<file path="config.mk">
export PLATFORM = asap7
export DESIGN_NAME = input_debouncer
export DESIGN_NICKNAME = d
export VERILOG_FILES = /design/src/rtl/input_debouncer_pkg.sv /design/src/rtl/input_debouncer_sync_chain.sv /design/src/rtl/input_debouncer.sv
export SDC_FILE = /design/constraint.sdc
export NUM_CORES = 1
export LEC_CHECK = 0
export BUFFER_PORTS_ARGS = -buffer_cell BUFx2_ASAP7_75t_R
export CELL_PAD_IN_SITES_DETAIL_PLACEMENT = 0
export CELL_PAD_IN_SITES_GLOBAL_PLACEMENT = 2
export CORE_ASPECT_RATIO = 0.9
export CORE_MARGIN = 0.5
export CORE_UTILIZATION = 30
export CORNER = TC
export CTS_CLUSTER_DIAMETER = 40
export DETAILED_ROUTE_END_ITERATION = 12
export MAX_ROUTING_LAYER = M5
export PLACE_DENSITY_LB_ADDON = 0.08
export SLEW_MARGIN = 40
export SYNTH_ARGS = -nofsm -noshare
export SYNTH_HDL_FRONTEND = slang
export SYNTH_SLANG_ARGS = --single-unit
</file>
<file path="constraint.sdc">
# times in ps, capacitances in fF
create_clock -name clk -period 266 [get_ports clk]
set_input_delay 13.3 -clock clk [delete_from_list [all_inputs] [get_ports clk]]
set_output_delay 13.3 -clock clk [all_outputs]
set_load 1 [all_outputs]
</file>
<file path="src/rtl/input_debouncer_pkg.sv">
`default_nettype none
// ============================================================================
//  Module      : input_debouncer_pkg
//  Description : Shared constants for the input debouncer: FSM state
//                encoding and the default synchroniser / stability settings
//                reused by top-level integration.
//  Revision    : 1.0 - initial release
// ============================================================================
package input_debouncer_pkg;

    // Filter FSM state encoding
    localparam logic [1:0] LOW    = 2'd0;
    localparam logic [1:0] CHK_HI = 2'd1;
    localparam logic [1:0] HIGH   = 2'd2;
    localparam logic [1:0] CHK_LO = 2'd3;

    // Default configuration shared with the integration level
    localparam int c_default_sync_stages   = 2;
    localparam int c_default_stable_cycles = 4;

endpackage
`default_nettype wire

</file>
<file path="src/rtl/input_debouncer_sync_chain.sv">
`default_nettype none
// ============================================================================
//  Module      : sync_chain
//  Description : DEPTH-flop synchroniser for a single asynchronous bit.
//                Plain shift chain, no logic between stages, synchronous
//                active-high reset to 0.
//  Revision    : 1.0 - initial release
// ============================================================================
module sync_chain #(
    parameter int DEPTH = 2
) (
    input  logic clk,
    input  logic rst,
    input  logic d,
    output logic q
);

    logic [DEPTH-1:0] r_stages;

    // Shift the raw input through the chain; the oldest stage is the output
    always_ff @(posedge clk) begin
        if (rst) begin
            r_stages <= '0;
        end else begin
            r_stages <= {r_stages[DEPTH-2:0], d};
        end
    end

    assign q = r_stages[DEPTH-1];

endmodule
`default_nettype wire

</file>
<file path="src/rtl/input_debouncer.sv">
`default_nettype none
// ============================================================================
//  Module      : input_debouncer
//  Description : Synchronises a raw asynchronous input, then qualifies each
//                level change with a stability counter. Produces a clean
//                registered level, a busy flag while a change is being
//                qualified and a saturating count of aborted qualifications.
//  Revision    : 1.0 - initial release
// ============================================================================
module input_debouncer
    import input_debouncer_pkg::*;
#(
    parameter int SYNC_STAGES   = c_default_sync_stages,
    parameter int STABLE_CYCLES = c_default_stable_cycles,
    parameter int GLITCH_W      = 8
) (
    input  logic                clk,
    input  logic                rst,
    input  logic                in,
    output logic                db_out,
    output logic                busy,
    output logic [GLITCH_W-1:0] glitch_count
);

    localparam int CNT_W = (STABLE_CYCLES > 1) ? $clog2(STABLE_CYCLES) : 1;
    localparam logic [CNT_W-1:0]    c_cnt_last   = CNT_W'(STABLE_CYCLES - 1);
    localparam logic [GLITCH_W-1:0] c_glitch_max = '1;

    logic                w_in_sync;
    logic [1:0]          r_state;
    logic [1:0]          w_state_nxt;
    logic [CNT_W-1:0]    r_cnt;
    logic [CNT_W-1:0]    w_cnt_nxt;
    logic [GLITCH_W-1:0] r_glitch;
    logic [GLITCH_W-1:0] w_glitch_nxt;
    logic [GLITCH_W-1:0] w_glitch_inc;
    logic                r_db;
    logic                r_busy;

    sync_chain #(
        .DEPTH (SYNC_STAGES)
    ) u_sync (
        .clk (clk),
        .rst (rst),
        .d   (in),
        .q   (w_in_sync)
    );

    // Saturating increment: all-ones holds instead of wrapping
    assign w_glitch_inc = (r_glitch == c_glitch_max) ? r_glitch
                                                     : r_glitch + GLITCH_W'(1);

    // Next-state logic: qualify a new level, abort back on any early return
    always_comb begin
        w_state_nxt  = r_state;
        w_cnt_nxt    = r_cnt;
        w_glitch_nxt = r_glitch;
        case (r_state)
            LOW: begin
                if (w_in_sync) begin
                    w_state_nxt = CHK_HI;
                    w_cnt_nxt   = '0;
                end
            end
            CHK_HI: begin
                if (w_in_sync) begin
                    if (r_cnt == c_cnt_last) begin
                        w_state_nxt = HIGH;
                        w_cnt_nxt   = '0;
                    end else begin
                        w_cnt_nxt = r_cnt + CNT_W'(1);
                    end
                end else begin
                    w_state_nxt  = LOW;
                    w_cnt_nxt    = '0;
                    w_glitch_nxt = w_glitch_inc;
                end
            end
            HIGH: begin
                if (!w_in_sync) begin
                    w_state_nxt = CHK_LO;
                    w_cnt_nxt   = '0;
                end
            end
            CHK_LO: begin
                if (!w_in_sync) begin
                    if (r_cnt == c_cnt_last) begin
                        w_state_nxt = LOW;
                        w_cnt_nxt   = '0;
                    end else begin
                        w_cnt_nxt = r_cnt + CNT_W'(1);
                    end
                end else begin
                    w_state_nxt  = HIGH;
                    w_cnt_nxt    = '0;
                    w_glitch_nxt = w_glitch_inc;
                end
            end
            default: begin
                w_state_nxt = LOW;
                w_cnt_nxt   = '0;
            end
        endcase
    end

    // State, counters and Moore outputs registered together from next state
    always_ff @(posedge clk) begin
        if (rst) begin
            r_state  <= LOW;
            r_cnt    <= '0;
            r_glitch <= '0;
            r_db     <= 1'b0;
            r_busy   <= 1'b0;
        end else begin
            r_state  <= w_state_nxt;
            r_cnt    <= w_cnt_nxt;
            r_glitch <= w_glitch_nxt;
            r_db     <= (w_state_nxt == HIGH) || (w_state_nxt == CHK_LO);
            r_busy   <= (w_state_nxt == CHK_HI) || (w_state_nxt == CHK_LO);
        end
    end

    assign db_out       = r_db;
    assign busy         = r_busy;
    assign glitch_count = r_glitch;

endmodule
`default_nettype wire
</file>
<file path="asap7_excerpts/config.mk">
# Some lines of asap7/config.mk
# A value set with ?= is a default, which the design's own settings replace.
export DONT_USE_CELLS          = *x1p*_ASAP7* *xp*_ASAP7*
export DONT_USE_CELLS          += SDF* ICG*
export MIN_ROUTING_LAYER       ?= M2
export MIN_CLK_ROUTING_LAYER   ?= M4
export MAX_ROUTING_LAYER       ?= M7
</file>
<file path="asap7_excerpts/tech.lef">
# Some lines of asap7/lef/asap7_tech_1x_201209.lef
LAYER M2
  TYPE ROUTING ;
  DIRECTION HORIZONTAL ;
  WIDTH 0.018 ;
  PITCH 0.045 0.036 ;
END M2
LAYER M3
  TYPE ROUTING ;
  DIRECTION VERTICAL ;
  PITCH 0.036 ;
  WIDTH 0.018 ;
END M3
LAYER M4
  TYPE ROUTING ;
  DIRECTION HORIZONTAL ;
  PITCH 0.048 ;
  WIDTH 0.024 ;
END M4
LAYER M5
  TYPE ROUTING ;
  DIRECTION VERTICAL ;
  PITCH 0.048 ;
  WIDTH 0.024 ;
END M5
LAYER M6
  TYPE ROUTING ;
  DIRECTION HORIZONTAL ;
  PITCH 0.064 ;
  WIDTH 0.032 ;
END M6
LAYER M7
  TYPE ROUTING ;
  DIRECTION VERTICAL ;
  PITCH 0.064 ;
  WIDTH 0.032 ;
  TYPE ROUTING ;
  DIRECTION VERTICAL ;
END M7
# Some lines of asap7/lef/asap7sc7p5t_28_R_1x_220121a.lef
SITE asap7sc7p5t
  CLASS CORE ;
  SIZE 0.054 BY 0.270 ;
END asap7sc7p5t
</file>
<file path="asap7_excerpts/setRC.tcl">
# Some lines of asap7/setRC.tcl
# Resistance in kohm and capacitance in fF, per um of wire. Final timing uses extracted values instead.
set_layer_rc -layer M2 -resistance 4.62311E-02 -capacitance 1.84542E-01
set_layer_rc -layer M3 -resistance 3.63251E-02 -capacitance 1.53955E-01
set_layer_rc -layer M4 -resistance 2.03083E-02 -capacitance 1.89434E-01
set_layer_rc -layer M5 -resistance 1.93005E-02 -capacitance 1.71593E-01
set_layer_rc -layer M6 -resistance 1.18619E-02 -capacitance 1.76146E-01
set_layer_rc -layer M7 -resistance 1.25311E-02 -capacitance 1.47030E-01
set_wire_rc -signal -resistance 3.23151E-02 -capacitance 1.73323E-01
set_wire_rc -clock -resistance 5.13971E-02 -capacitance 1.44549E-01
</file>
<file path="asap7_excerpts/cells.lib">
/* Excerpt of the cell library that the flow read, with its values unchanged. It holds, for a
   selection of cell families, the type with the most total area after synthesis (run 1). Some cells
   of the worst setup path after layout (run 1) are included. Delay tables are given for some arcs
   of that path, cut to the rows and columns near its slews and loads. Units and nominal conditions,
   the same in each file, are given once. Everything else is left out. */
/* asap7/lib/NLDM/asap7sc7p5t_INVBUF_RVT_TT_nldm_220122.lib.gz */
library (asap7sc7p5t_INVBUF_RVT_TT_nldm_211120) {
  delay_model : table_lookup;
  capacitive_load_unit (1,ff);
  leakage_power_unit : "1pW";
  time_unit : "1ps";
  voltage_unit : "1V";
  input_threshold_pct_fall : 50;
  input_threshold_pct_rise : 50;
  nom_temperature : 25;
  nom_voltage : 0.7;
  output_threshold_pct_fall : 50;
  output_threshold_pct_rise : 50;
  slew_lower_threshold_pct_fall : 10;
  slew_lower_threshold_pct_rise : 10;
  slew_upper_threshold_pct_fall : 90;
  slew_upper_threshold_pct_rise : 90;
  operating_conditions (PVT_0P7V_25C) {
    process : 1;
    temperature : 25;
    voltage : 0.7;
  }
  cell (INVx1_ASAP7_75t_R) {
    area : 0.04374;
    leakage_power () {
      value : 51.1588;
    }
    pin (Y) {
      direction : output;
      function : "!A";
      max_capacitance : 46.08;
    }
    pin (A) {
      direction : input;
      capacitance : 0.619928;
      rise_capacitance : 0.619928;
      fall_capacitance : 0.619647;
    }
  }
}
/* asap7/lib/NLDM/asap7sc7p5t_OA_RVT_TT_nldm_211120.lib.gz */
library (asap7sc7p5t_OA_RVT_TT_nldm_211120) {
  cell (OA211x2_ASAP7_75t_R) {
    area : 0.11664;
    leakage_power () {
      value : 158.446;
    }
    pin (Y) {
      direction : output;
      function : "(A1 * B * C) + (A2 * B * C)";
      max_capacitance : 92.16;
    }
    pin (A1) {
      direction : input;
      capacitance : 0.488092;
      rise_capacitance : 0.483123;
      fall_capacitance : 0.488092;
    }
    pin (A2) {
      direction : input;
      capacitance : 0.516908;
      rise_capacitance : 0.516651;
      fall_capacitance : 0.516908;
    }
    pin (B) {
      direction : input;
      capacitance : 0.393812;
      rise_capacitance : 0.393812;
      fall_capacitance : 0.387549;
    }
    pin (C) {
      direction : input;
      capacitance : 0.404454;
      rise_capacitance : 0.404454;
      fall_capacitance : 0.395856;
    }
  }
}
/* asap7/lib/NLDM/asap7sc7p5t_SEQ_RVT_TT_nldm_220123.lib */
library (asap7sc7p5t_SEQ_RVT_TT_nldm_220123) {
  lu_table_template (delay_template_7x7) {
    variable_1 : input_net_transition;
    variable_2 : total_output_net_capacitance;
  }
  cell (DFFHQNx1_ASAP7_75t_R) {
    area : 0.2916;
    leakage_power () {
      value : 229.737;
    }
    pin (QN) {
      direction : output;
      function : "IQN";
      max_capacitance : 46.08;
      timing () {
        related_pin : "CLK";
        timing_sense : non_unate;
        timing_type : rising_edge;
        cell_fall (delay_template_7x7) {
          index_1 ("10, 20, 40");
          index_2 ("1.44, 2.88");
          values ( \
            "52.3665, 60.6831", \
            "55.6394, 63.9543", \
            "61.2689, 69.5821" \
          );
        }
      }
    }
    pin (CLK) {
      direction : input;
      capacitance : 0.474736;
      rise_capacitance : 0.474467;
      fall_capacitance : 0.474736;
    }
    pin (D) {
      direction : input;
      capacitance : 0.558822;
      rise_capacitance : 0.558822;
      fall_capacitance : 0.555706;
    }
    ff (IQN,IQNN) {
      clocked_on : "CLK";
      next_state : "!D";
    }
  }
}
/* asap7/lib/NLDM/asap7sc7p5t_SIMPLE_RVT_TT_nldm_211120.lib.gz */
library (asap7sc7p5t_SIMPLE_RVT_TT_nldm_211120) {
  lu_table_template (delay_template_7x7_x1) {
    variable_1 : input_net_transition;
    variable_2 : total_output_net_capacitance;
  }
  cell (AND3x2_ASAP7_75t_R) {
    area : 0.10206;
    pin (Y) {
      direction : output;
      function : "(A * B * C)";
      max_capacitance : 92.16;
      timing () {
        related_pin : "B";
        timing_sense : positive_unate;
        timing_type : combinational;
        cell_rise (delay_template_7x7_x1) {
          index_1 ("10, 20");
          index_2 ("1.44, 2.88");
          values ( \
            "29.0595, 33.2905", \
            "31.3807, 35.5937" \
          );
        }
      }
    }
    pin (A) {
      direction : input;
      capacitance : 0.590458;
      rise_capacitance : 0.589166;
      fall_capacitance : 0.590458;
    }
    pin (B) {
      direction : input;
      capacitance : 0.550805;
      rise_capacitance : 0.550805;
      fall_capacitance : 0.539369;
    }
    pin (C) {
      direction : input;
      capacitance : 0.584114;
      rise_capacitance : 0.584114;
      fall_capacitance : 0.571866;
    }
  }
  cell (NAND2x1_ASAP7_75t_R) {
    area : 0.08748;
    pin (Y) {
      direction : output;
      function : "(!A) + (!B)";
      max_capacitance : 46.08;
      timing () {
        related_pin : "B";
        timing_sense : negative_unate;
        timing_type : combinational;
        cell_rise (delay_template_7x7_x1) {
          index_1 ("20, 40");
          index_2 ("0.72, 1.44, 2.88");
          values ( \
            "13.3084, 16.7799, 22.6515", \
            "17.7759, 22.5123, 29.8862" \
          );
        }
      }
    }
    pin (A) {
      direction : input;
      capacitance : 0.990183;
      rise_capacitance : 0.990183;
      fall_capacitance : 0.953971;
    }
    pin (B) {
      direction : input;
      capacitance : 0.990331;
      rise_capacitance : 0.988843;
      fall_capacitance : 0.990331;
    }
  }
  cell (OR3x1_ASAP7_75t_R) {
    area : 0.08748;
    leakage_power () {
      value : 98.7865;
    }
    pin (Y) {
      direction : output;
      function : "(A) + (B) + (C)";
      max_capacitance : 46.08;
    }
    pin (A) {
      direction : input;
      capacitance : 0.591509;
      rise_capacitance : 0.591509;
      fall_capacitance : 0.589412;
    }
    pin (B) {
      direction : input;
      capacitance : 0.553062;
      rise_capacitance : 0.541743;
      fall_capacitance : 0.553062;
    }
    pin (C) {
      direction : input;
      capacitance : 0.553348;
      rise_capacitance : 0.540973;
      fall_capacitance : 0.553348;
    }
  }
  cell (OR4x1_ASAP7_75t_R) {
    area : 0.10206;
    pin (Y) {
      direction : output;
      function : "(A) + (B) + (C) + (D)";
      max_capacitance : 46.08;
      timing () {
        related_pin : "C";
        timing_sense : positive_unate;
        timing_type : combinational;
        cell_fall (delay_template_7x7_x1) {
          index_1 ("20, 40, 80");
          index_2 ("2.88, 5.76");
          values ( \
            "49.7185, 60.7637", \
            "53.553, 64.5761", \
            "59.9944, 71.2785" \
          );
        }
      }
    }
    pin (A) {
      direction : input;
      capacitance : 0.596175;
      rise_capacitance : 0.596175;
      fall_capacitance : 0.592498;
    }
    pin (B) {
      direction : input;
      capacitance : 0.551855;
      rise_capacitance : 0.541074;
      fall_capacitance : 0.551855;
    }
    pin (C) {
      direction : input;
      capacitance : 0.547777;
      rise_capacitance : 0.537029;
      fall_capacitance : 0.547777;
    }
    pin (D) {
      direction : input;
      capacitance : 0.567232;
      rise_capacitance : 0.554792;
      fall_capacitance : 0.567232;
    }
  }
  cell (OR5x1_ASAP7_75t_R) {
    area : 0.11664;
    pin (Y) {
      direction : output;
      function : "(A) + (B) + (C) + (D) + (E)";
      max_capacitance : 46.08;
      timing () {
        related_pin : "E";
        timing_sense : positive_unate;
        timing_type : combinational;
        cell_fall (delay_template_7x7_x1) {
          index_1 ("10, 20, 40");
          index_2 ("0.72, 1.44, 2.88");
          values ( \
            "46.5301, 51.051, 58.3369", \
            "48.4148, 52.9409, 60.2208", \
            "51.6454, 56.1852, 63.4548" \
          );
        }
      }
    }
    pin (A) {
      direction : input;
      capacitance : 0.516661;
      rise_capacitance : 0.516661;
      fall_capacitance : 0.515297;
    }
    pin (B) {
      direction : input;
      capacitance : 0.469667;
      rise_capacitance : 0.458156;
      fall_capacitance : 0.469667;
    }
    pin (C) {
      direction : input;
      capacitance : 0.468006;
      rise_capacitance : 0.456165;
      fall_capacitance : 0.468006;
    }
    pin (D) {
      direction : input;
      capacitance : 0.468636;
      rise_capacitance : 0.457041;
      fall_capacitance : 0.468636;
    }
    pin (E) {
      direction : input;
      capacitance : 0.505944;
      rise_capacitance : 0.493509;
      fall_capacitance : 0.505944;
    }
  }
  cell (XNOR2x2_ASAP7_75t_R) {
    area : 0.16038;
    leakage_power () {
      value : 236.537;
    }
    pin (Y) {
      direction : output;
      function : "(A * B) + (!A * !B)";
      max_capacitance : 92.16;
    }
    pin (A) {
      direction : input;
      capacitance : 0.972655;
      rise_capacitance : 0.968393;
      fall_capacitance : 0.972655;
    }
    pin (B) {
      direction : input;
      capacitance : 0.940348;
      rise_capacitance : 0.940348;
      fall_capacitance : 0.83577;
    }
  }
}
</file>
# == The excerpt's cells in the synthesized netlist (run 1) ==
# synth_cell_usage
lib_cell,count,total_area_um2
DFFHQNx1,14,4.082
OA211x2,5,0.583
INVx1,13,0.569
OR3x1,6,0.525
XNOR2x2,3,0.481
NAND2x1,4,0.350
OR4x1,3,0.306
AND3x2,2,0.204
OR5x1,1,0.117
other types (12),22,2.143
all cells,73,9.360

# == Worst setup path after layout (run 1), arc by arc ==
# Extracted parasitics: loads include the wires, and delays are computed at the effective capacitance, not at the whole load.
# layout_path_start
path_kind,flip-flop to flip-flop
launch_clk_at_ps,41.9
# layout_arcs
lib_cell,arc,edge_in_out,wire_delay_in_ps,in_slew_ps,fanout,output_load_fF,cell_delay_ps,t_out_ps
DFFHQNx1,CLK->QN,rise->fall,0.0,25.2,4,2.82,64.9,106.9
OR4x1,C->Y,fall->fall,0.1,34.9,4,3.01,52.9,159.9
OR5x1,E->Y,fall->fall,0.4,30.6,3,2.62,60.5,220.8
NAND2x1,B->Y,fall->rise,0.2,31.0,1,0.61,15.1,236.2
AND3x2,B->Y,rise->rise,0.0,15.3,1,0.59,27.8,264.0
# layout_capture
arrival_ps,264.1
required_time_ps,297.0
slack_ps,33.0

==> metrics.md, run 1 <==
| Metric | Value |
|---|---|
| Cell family with most CP delay | simple AND/OR/NAND/NOR gates |
| Die X | 6.89 um |
| TNS Setup | 0 ps |
| Register area share after synthesis | 43.6% |
| DIE HEIGHT | 6.30 um |
| Routed len/inst | 1.24 um |
| Largest net degree at the start of global routing | 11 |
| PwrDens | 8460 nW/um^2 |
| Crit end category | register |
| CTS Buffer Depth | 2 |
| Largest stage delay on the critical path | 65 ps |
| Worst VDD drop | 0.00362 V |
| Vias | 639 |
| Startpoint types | register |
| Post-synthesis register bit count | 14 |
| Synth Instances | 73 |
| Ys async rst share | 0% |
| Buffers on Ports | 12 |
| CP max stage cell | DFFHQNx1 |
| Num CTS Buffers | 3 |
| Via density | 4.95 |
| Worst path bufs/invs | 0 |
| Total power | 0.0999 mW |
| Clock slew at reported path FFs | 25 ps |
| Dpl hpwl | 117 um |
| GRT overflow | 0 |
| Final wirelength | 160 um |
| Fin. max-slew vios | 0 |
| Hold Vio Cnt, Final | 0 |
| Initial Util | 31.3% |
| Main synth FF type | DFFHQNx1 |
| Multi-input combinational cell area | 4.55 um^2 |
| Status | finished, final reports clean |
| Syn avg cell area | 0.128 um^2 |
| Critical path class | register to register |
| Reg area | 4.08 um^2 |
| Post-DRT Antenna Nets | 0 |
| Iter 0 DRT Violations | 7 |
| I/O pins | 13 |
| Placed Area | 11.4 um^2 |
| DR DRC count | 0 |
| CTS resizes | 0 |
| 1st-pass router iterations | 2 |
| Worst EP arrival | 264 ps |
| HP Class | input port to register |
| Fmax | 4290 MHz |
| Vias in the first global route | 612 |
| N_diodes | 0 |
| First-pass GRT wire length | 277 um |
| RSZ-0062 raised after global routing | no |
| # fillers | 162 |
| CTS tree | done |
| Dpl ws | 32.0 ps |
| Fin nets | 96 |
| Fin worst setup slack | 33.0 ps |
| Share of cells above drive strength 1 | 40.7% |
| Placer Congestion | 0.502 |
| Synth warn | 1 |
| Clock period minus worst slack | 233 ps |
| P&R area growth vs syn | 26.2% |
| Std-Cell Rows | 19 |
| Clock Latency Late Sink | 42 ps |
| Leak | 10.9 nW |
| Slew HR | 77.9% |
| Total of max-cap violations | 0 |
| # H-tree levels | 1 |
| Total track usage | 6.61% |
| Syn Nets | 76 |
| # setup viols final | 0 |
| Max Fanout on Critical Path | 4 |
| CTS Sinks | 14 |
| Req. time, crit path | 297 ps |
| Die area | 43.4 um^2 |
| Core Region | 29.9 um^2 |
| Final instance area | 11.8 um^2 |
| CP Cell Sequence | OR4x1 -> OR5x1 -> NAND2x1 -> AND3x2 |
| Reg2reg setup slack | 33 ps |
| Netlist area before placement | 9.36 um^2 |
| Post-synthesis cell type count | 21 |
| Root buf cell | BUFx2 |
| Final Skew | 2.62 ps |
| Worst-margin pin slew | 70.7 ps |
| Final Cycle Share | 87.6% |
-- registers in the layout, indices dropped and copies added (netlist names) --
| signal | flops |
|---|---|
| glitch_count | 8 |
| r_cnt | 2 |
| u_sync.r_stages | 2 |
| busy | 1 |
| r_state | 1 |
-- report_power, final --
| group | internal, mW | total, mW | leakage (nW) | switching [mW] |
|---|---|---|---|---|
| clock network | 0.0117 | 0.0314 | 0.205 | 0.0197 |
| registers | 0.0626 | 0.0633 | 3.08 | 0.000736 |
| logic | 0.00253 | 0.00521 | 7.58 | 0.00267 |
| total | 0.0768 | 0.0999 | 10.9 | 0.0231 |
-- synthesized netlist by cell type, types with 3 or more instances --
master | count | share of area [%]
AND3x1 | 3 | 2.8
XNOR2x2 | 3 | 5.1
OA211x2 | 5 | 6.2
NOR2x1 | 5 | 4.7
OR3x1 | 6 | 5.6
DFFHQNx1 | 14 | 44
OR4x1 | 3 | 3.3
INVx1 | 13 | 6.1
NAND2x1 | 4 | 3.7
-- cell families after synthesis --
family          share of synthesized area, %
compound gates                          14.0
buf+inv                                 7.79
simple gates                            27.7
xor+xnor                                6.85
flops                                   43.6
-- worst paths after layout --
path                            cells past startpoint                  to               start
worst max register to register                      4     glitch_count[6]     glitch_count[1]
worst min register to register                      1  u_sync.r_stages[1]  u_sync.r_stages[0]
worst min-delay path                                3            r_cnt[1]                 rst
worst max-delay path                                4     glitch_count[6]     glitch_count[1]
-- timing repair --
item | 4_1_cts | 5_1_grt
endpoints found under the hold margin | 4 | 0
setup buffers | 0 | 0
hold buffers | 2 | 0
endpoints found under the setup margin | 0 | 0
-- worst min-delay path: stages --
cell     delay (ps)
BUFx2            13
BUFx2            22
AOI21x1          10
-- placed cells by master, fill, tap and decap left out, types with 4 or more instances in the layout --
| cell | synthesis | layout |
|---|---|---|
| OR3x1 | 6 | 6 |
| BUFx2 | 1 | 17 |
| DFFHQNx1 | 14 | 14 |
| OA211x2 | 5 | 5 |
| NOR2x1 | 5 | 5 |
| INVx1 | 13 | 13 |
| NAND2x1 | 4 | 4 |
-- through the flow --
stage / util (%) / instances / hold slack (ps)
floorplan: - / 73 / 8.01
global placement: 38.3 / 124 / 35.5
detailed placement: 38.3 / 124 / 36.0
CTS: 39.5 / 129 / 0.534
global route: 39.5 / 129 / 1.23
finish: 39.5 / 129 / 1.39
-- area by class of cell --
| cell class | instances | share of cell area (%) |
|---|---|---|
| Timing Repair Buffer | 17 | 10.9 |
| Sequential cell | 14 | 34.6 |
| Clock buffer | 3 | 1.85 |
| Multi-Input combinational cell | 44 | 38.5 |
| Tap cell | 38 | 9.38 |
| Inverter | 13 | 4.81 |
-- per-layer routing --
metal  global-route usage [%]  wire length, um  vias up
M1                          -                -      280
M2                       12.2               78      332
M3                       8.30               67       21
M4                       3.03               10        6
M5                       1.60                4        0
M6                          -                0        0
M7                          -                0        -
Power figures use the tool's default switching activity.
==> run 2: changes to the inputs <==
Settings changed: SETUP_SLACK_MARGIN set to 40.0.
==> run 2 against run 1 <==
Compared with the run above:
- wire length is 1.3% lower
- flip-flop and latch count stayed put
- highest routed layer unchanged
- setup slack better by 12 ps
- die area stayed put
- critical path type unchanged
- final cell count is 5.4% higher
- clock power is 24% higher
- register-to-register slack better by 12 ps
- hold slack worse by 0.72 ps
- non-clock buffer count is 6 higher
- critical path depth stayed put
==> metrics.md, run 2 (synthesized netlist as in run 1, its figures left out) <==
| Metric | Value |
|---|---|
| Status | finished, final reports clean |
| Fin nets | 102 (+6.3%) |
| I/O pins | 13 (unchanged) |
| Post-DRT Antenna Nets | 0 (unchanged) |
| Buffers on Ports | 12 (unchanged) |
| CTS Sinks | 14 (unchanged) |
| Final instance area | 12.5 um^2 (+5.4%) |
| DR DRC count | 0 (unchanged) |
| Final wirelength | 158 um (-1.3%) |
| Via density | 4.96 (+0.20%) |
| Fin worst setup slack | 45.1 ps (+12.2 ps) |
| Layout Cells excl Fill | 136 (+5.4%) |
| Dpl ws | 39.0 ps (+6.99 ps) |
| Startpoint types | register |
| Worst path most repeated cell | OR4x1 |
| CTS tree | done |
| Worst VDD drop | 0.00362 V (-0.19%) |
| Path depth of the worst reg2reg path | 4 (unchanged) |
| CTS Buffer Depth | 2 (unchanged) |
| Num CTS Buffers | 3 (unchanged) |
| Placed Area | 11.4 um^2 (unchanged) |
| Share of cells above drive strength 1 | 45.9% (+5.3 points) |
| 1st-pass router iterations | 2 (unchanged) |
| Largest net degree at the start of global routing | 11 (unchanged) |
| Placed insts | 124 (unchanged) |
| Most frequent cells in the layout | 18 x BUFx2, 14 x DFFHQNx1, 13 x INVx1 |
| # fillers | 155 (-4.3%) |
| Reg2Reg Launch Point | glitch_count[3] |
| Max FFs per register | 8 (unchanged) |
| Clock Latency Late Sink | 43 ps (about the same) |
| Fmax | 4530 MHz (+5.5%) |
| Worst-margin pin slew | 70.0 ps (-0.695 ps) |
| Worst path bufs/invs | 0 (unchanged) |
| Iter 0 DRT Violations | 13 (+6) |
| Final Skew | 3.12 ps (+0.504 ps) |
| HP Class | input port to register |
| Die area | 43.4 um^2 (unchanged) |
| Crit end category | register |
| Req. time, crit path | 307 ps (+10 ps) |
| Worst EP arrival | 261 ps (-3 ps) |
| N_diodes | 0 (unchanged) |
| Slew HR | 78.1% (+0.22 points) |
| WHS | 0.666 ps (-0.725 ps) |
| Critical Path Source | glitch_count[3] |
| Placer Congestion | 0.502 (about the same) |
| Hold_sp | rst |
| DIE HEIGHT | 6.30 um (unchanged) |
| Routed len/inst | 1.16 um (-6.3%) |
| Root buf cell | BUFx2 |
| Initial Util | 31.3% (unchanged) |
| TNS Setup | 0 ps (unchanged) |
| Clock period minus worst slack | 221 ps (-12.2 ps) |
| Final Core Density | 41.6% (+2.1 points) |
| Std-Cell Rows | 19 (unchanged) |
| Clock slew at reported path FFs | 26 ps (about the same) |
| P&R area growth vs syn | 33.0% |
| PwrDens | 8670 nW/um^2 (+2.4%) |
| First-pass GRT wire length | 263 um (-5.1%) |
| Reg2reg setup slack | 45 ps (+12 ps) |
| Most common cell after layout, fill and taps aside | BUFx2 |
| CP Cell Sequence | OR4x1 -> OR3x2 -> OR4x1 -> AND3x2 |
| Vias | 675 (+5.6%) |
| # setup viols final | 0 (unchanged) |
| Capture point of the worst reg-to-reg path | glitch_count[5] |
| CP max stage cell | DFFHQNx1 |
| WHS Endpoint | r_cnt[1] |
| Fin. max-slew vios | 0 (unchanged) |
| GRT overflow | 0 (unchanged) |
| Cell family with most CP delay | simple AND/OR/NAND/NOR gates |
| Vias in the first global route | 608 (-0.65%) |
| Critical path class | register to register |
| Core Region | 29.9 um^2 (unchanged) |
| RSZ-0062 raised after global routing | no |
| Worst Hold Path Cells | 3 (unchanged) |
| Max Fanout on Critical Path | 5 (+1) |
| Hold Vio Cnt, Final | 0 (unchanged) |
| Final Cycle Share | 83.0% (-4.6 points) |
| Dpl hpwl | 116 um (-1.1%) |
| Total track usage | 6.28% (-0.32 points) |
| Leak | 12.1 nW (+12%) |
| Die X | 6.89 um (unchanged) |
| # H-tree levels | 1 (unchanged) |
| Largest stage delay on the critical path | 61 ps (-4 ps) |
| Total power | 0.108 mW (+8.0%) |
| Total of max-cap violations | 0 (unchanged) |
==> run 2: changes by cell type in the layout (fill, tap and decap cells not counted), sizes merged <==
cell	before	now
BUF	20	27
==> run 2: worst register-to-register path: cells and delay by family, from the launching register on <==
kind	cells	stage delay, ps
AND/OR/NAND/NOR	4	158
flip-flops	1	61
==> run 2: timing repair <==
action / in CTS / in global routing
hold buffers: 2 / 1
setup buffers: 1 / 4
pin swaps: 0 / 2
resized for setup: 0 / 1
endpoints found under the hold margin: 4 / 1
endpoints found under the setup margin: 1 / 5
==> run 2: layout make-up <==
class	instances	area [um^2]	share of cell area [%]
clock buffers	4	0.335	2.69
inverters	13	0.569	4.57
multi-input cells	44	4.56	36.7
flip-flops and latches	14	4.08	32.8
well taps	38	1.11	8.90
repair buffers	23	1.79	14.4
==> run 2: worst max-delay path by stage <==
stage                 endpoint  depth (start not counted)
6_report       glitch_count[5]                          4
5_1_grt        glitch_count[5]                          4
4_1_cts        glitch_count[3]                          4
3_5_place_dp   glitch_count[6]                          4
3_3_place_gp   glitch_count[6]                          4
2_1_floorplan  glitch_count[6]                          4
==> run 2: routing by layer <==
layer	vias to the layer above	track usage, %	routed length (um)
M7	-	-	0
M6	0	-	0
M2	347	11.2	73
M4	6	3.13	9
M1	293	-	-
M3	29	8.23	72
M5	0	1.30	2
==> run 2: power breakdown <==
| part | switching [mW] | internal [mW] |
|---|---|---|
| Clock | 0.0204 | 0.0184 |
| Sequential | 0.000736 | 0.0626 |
| Combinational | 0.00278 | 0.00294 |
==> run 3: changes to the inputs <==
Clock period 266 ps to 218 ps, I/O delays scaled along.
==> run 3 against run 2 <==
Compared with the run above:
- non-clock buffer count up 10
- hold slack better by 9.9 ps
- wire length unchanged
- clock-buffer cell count unchanged
- global-route usage up 0.10 points
- sequential share of layout area down 2.8 points
- maximum frequency up 3.3%
- critical path depth unchanged
- die area unchanged
- flip-flop and latch count unchanged
- total power up 24%
- critical endpoint is now glitch_count[6]
- highest routed layer unchanged
==> metrics.md, run 3 (synthesized netlist as in run 1, its figures left out) <==
| Metric | Value |
|---|---|
| Largest net degree at the start of global routing | 11 (unchanged) |
| Fin worst setup slack | 4.24 ps (-40.9 ps) |
| Clock slew at reported path FFs | 26 ps (about the same) |
| Worst VDD drop | 0.00469 V (+30%) |
| Routed len/inst | 1.08 um (-6.8%) |
| Multi-input combinational cell area | 4.56 um^2 (unchanged) |
| N_diodes | 0 (unchanged) |
| Most common cell after layout, fill and taps aside | BUFx2 |
| Vias | 709 (+5.0%) |
| Crit end category | register |
| Die area | 43.4 um^2 (unchanged) |
| Vias in the first global route | 651 (+7.1%) |
| Fmax | 4680 MHz (+3.3%) |
| # H-tree levels | 1 (unchanged) |
| M2 WL | 81 um (+11%) |
| Core Region | 29.9 um^2 (unchanged) |
| Dpl hpwl | 124 um (+6.4%) |
| Leak | 14.9 nW (+23%) |
| Final wirelength | 158 um (unchanged) |
| Std-Cell Rows | 19 (unchanged) |
| Fin. max-slew vios | 0 (unchanged) |
| Worst-margin pin slew | 64.8 ps (-5.22 ps) |
| Critical path class | register to register |
| Via density | 4.86 (-2.2%) |
| Req. time, crit path | 250 ps (-57 ps) |
| CTS Buffer Depth | 2 (unchanged) |
| Max Fanout on Critical Path | 4 (-1) |
| Final Cycle Share | 98.1% (+15 points) |
| Final Skew | 2.97 ps (-0.147 ps) |
| DR DRC count | 0 (unchanged) |
| Placer Congestion | 0.500 (-0.32%) |
| TNS Setup | 0 ps (unchanged) |
| Wire length on M4 | 6 um (-33%) |
| # fillers | 170 (+9.7%) |
| # setup viols final | 0 (unchanged) |
| Placed Area | 12.1 um^2 (+6.1%) |
| Final instance area | 13.6 um^2 (+9.4%) |
| Max FFs per register | 8 (unchanged) |
| Most frequent cells in the layout | 17 x BUFx2, 15 x BUFx3, 14 x DFFHQNx1 |
| Clock period minus worst slack | 214 ps (-7.10 ps) |
| GRT overflow | 0 (unchanged) |
| First-pass GRT wire length | 273 um (+3.8%) |
| Startpoint types | register |
| Final Core Density | 45.5% (+3.9 points) |
| DIE HEIGHT | 6.30 um (unchanged) |
| I/O pins | 13 (unchanged) |
| PwrDens | 9860 nW/um^2 (+14%) |
| Dpl ws | 3.11 ps (-35.9 ps) |
| Status | finished, final reports clean |
| RSZ-0062 raised after global routing | yes |
| Clock Latency Late Sink | 43 ps (about the same) |
| Root buf cell | BUFx2 |
| P&R area growth vs syn | 45.5% |
| Slew HR | 79.8% (+1.6 points) |
| Fin nets | 112 (+9.8%) |
| Total of max-cap violations | 0 (unchanged) |
| Num CTS Buffers | 3 (unchanged) |
| Hold Vio Cnt, Final | 0 (unchanged) |
| WHS | 10.6 ps (+9.94 ps) |
| CTS Sinks | 14 (unchanged) |
| Worst EP arrival | 245 ps (-16 ps) |
| Iter 0 DRT Violations | 17 (+4) |
| Reg area | 4.08 um^2 (unchanged) |
| CTS tree | done |
| Share of cells above drive strength 1 | 52.8% (+6.9 points) |
| Top layer reached by signal wires | M5 |
| Buffers on Ports | 12 (unchanged) |
| HP Class | input port to register |
| Initial Util | 31.3% (unchanged) |
| Die X | 6.89 um (unchanged) |
| Total track usage | 6.38% (+0.10 points) |
| Post-DRT Antenna Nets | 0 (unchanged) |
| 1st-pass router iterations | 2 (unchanged) |
| WL M3 | 65 um (-9.7%) |
==> run 3: cell count changes in the layout (fill, tap and decap cells not counted) <==
cell	previous run	this run
INVx1	13	11
BUFx3	8	15
BUFx6f	0	4
INVx3	0	1
INVx2	0	1
BUFx2	18	17
==> run 3: worst paths after layout <==
kind         slack [ps]          startpoint  depth (start not counted)                  to
max                   4     glitch_count[1]                          4     glitch_count[6]
min                  11                 rst                          4     glitch_count[0]
max reg2reg           4     glitch_count[1]                          4     glitch_count[6]
min reg2reg          49  u_sync.r_stages[0]                          1  u_sync.r_stages[1]
==> run 3: critical path: stages (launching register included) <==
cell and delay, ps:
DFFHQNx1 57, OR4x1 51, OR5x1 52, NAND2x1 15, AND3x2 28
==> run 3: metrics by stage <==
step / cells / power [mW]
final: 146 / 0.134
after global routing: 146 / 0.137
after CTS: 143 / 0.134
after detailed placement: 132 / 0.0869
after global placement: 132 / 0.0870
after floorplan: 73 / 0.0841
==> run 3: repair_timing <==
item / in CTS / in global routing
setup endpoints to repair: 12 / 13
hold endpoints to repair: 4 / 0
resized for setup: 3 / 6
pin swaps: 12 / 11
hold buffers: 4 / 0
setup buffers: 3 / 3
==> run 3: routing by layer <==
metal | track usage, % | up-vias
M4 | 1.80 | 12
M3 | 8.01 | 20
M6 | - | 0
M2 | 12.3 | 364
M1 | - | 313
M5 | 2.20 | 0
M7 | - | -
==> run 3: layout make-up <==
cell class,instances,share of cell area (%)
tap,38,8.14
timing repair buffer,33,21.4
clock buffer,4,2.46
sequential,14,30.0
inverter,13,4.50
multi-input combinational,44,33.5
==> run 3: report_power, final <==
part / total [mW] / internal (mW) / switching (mW)
sequential: 0.0771 / 0.0764 / 0.000715
combinational: 0.00946 / 0.00538 / 0.00407
clock: 0.0478 / 0.0225 / 0.0253
total: 0.134 / 0.104 / 0.0301
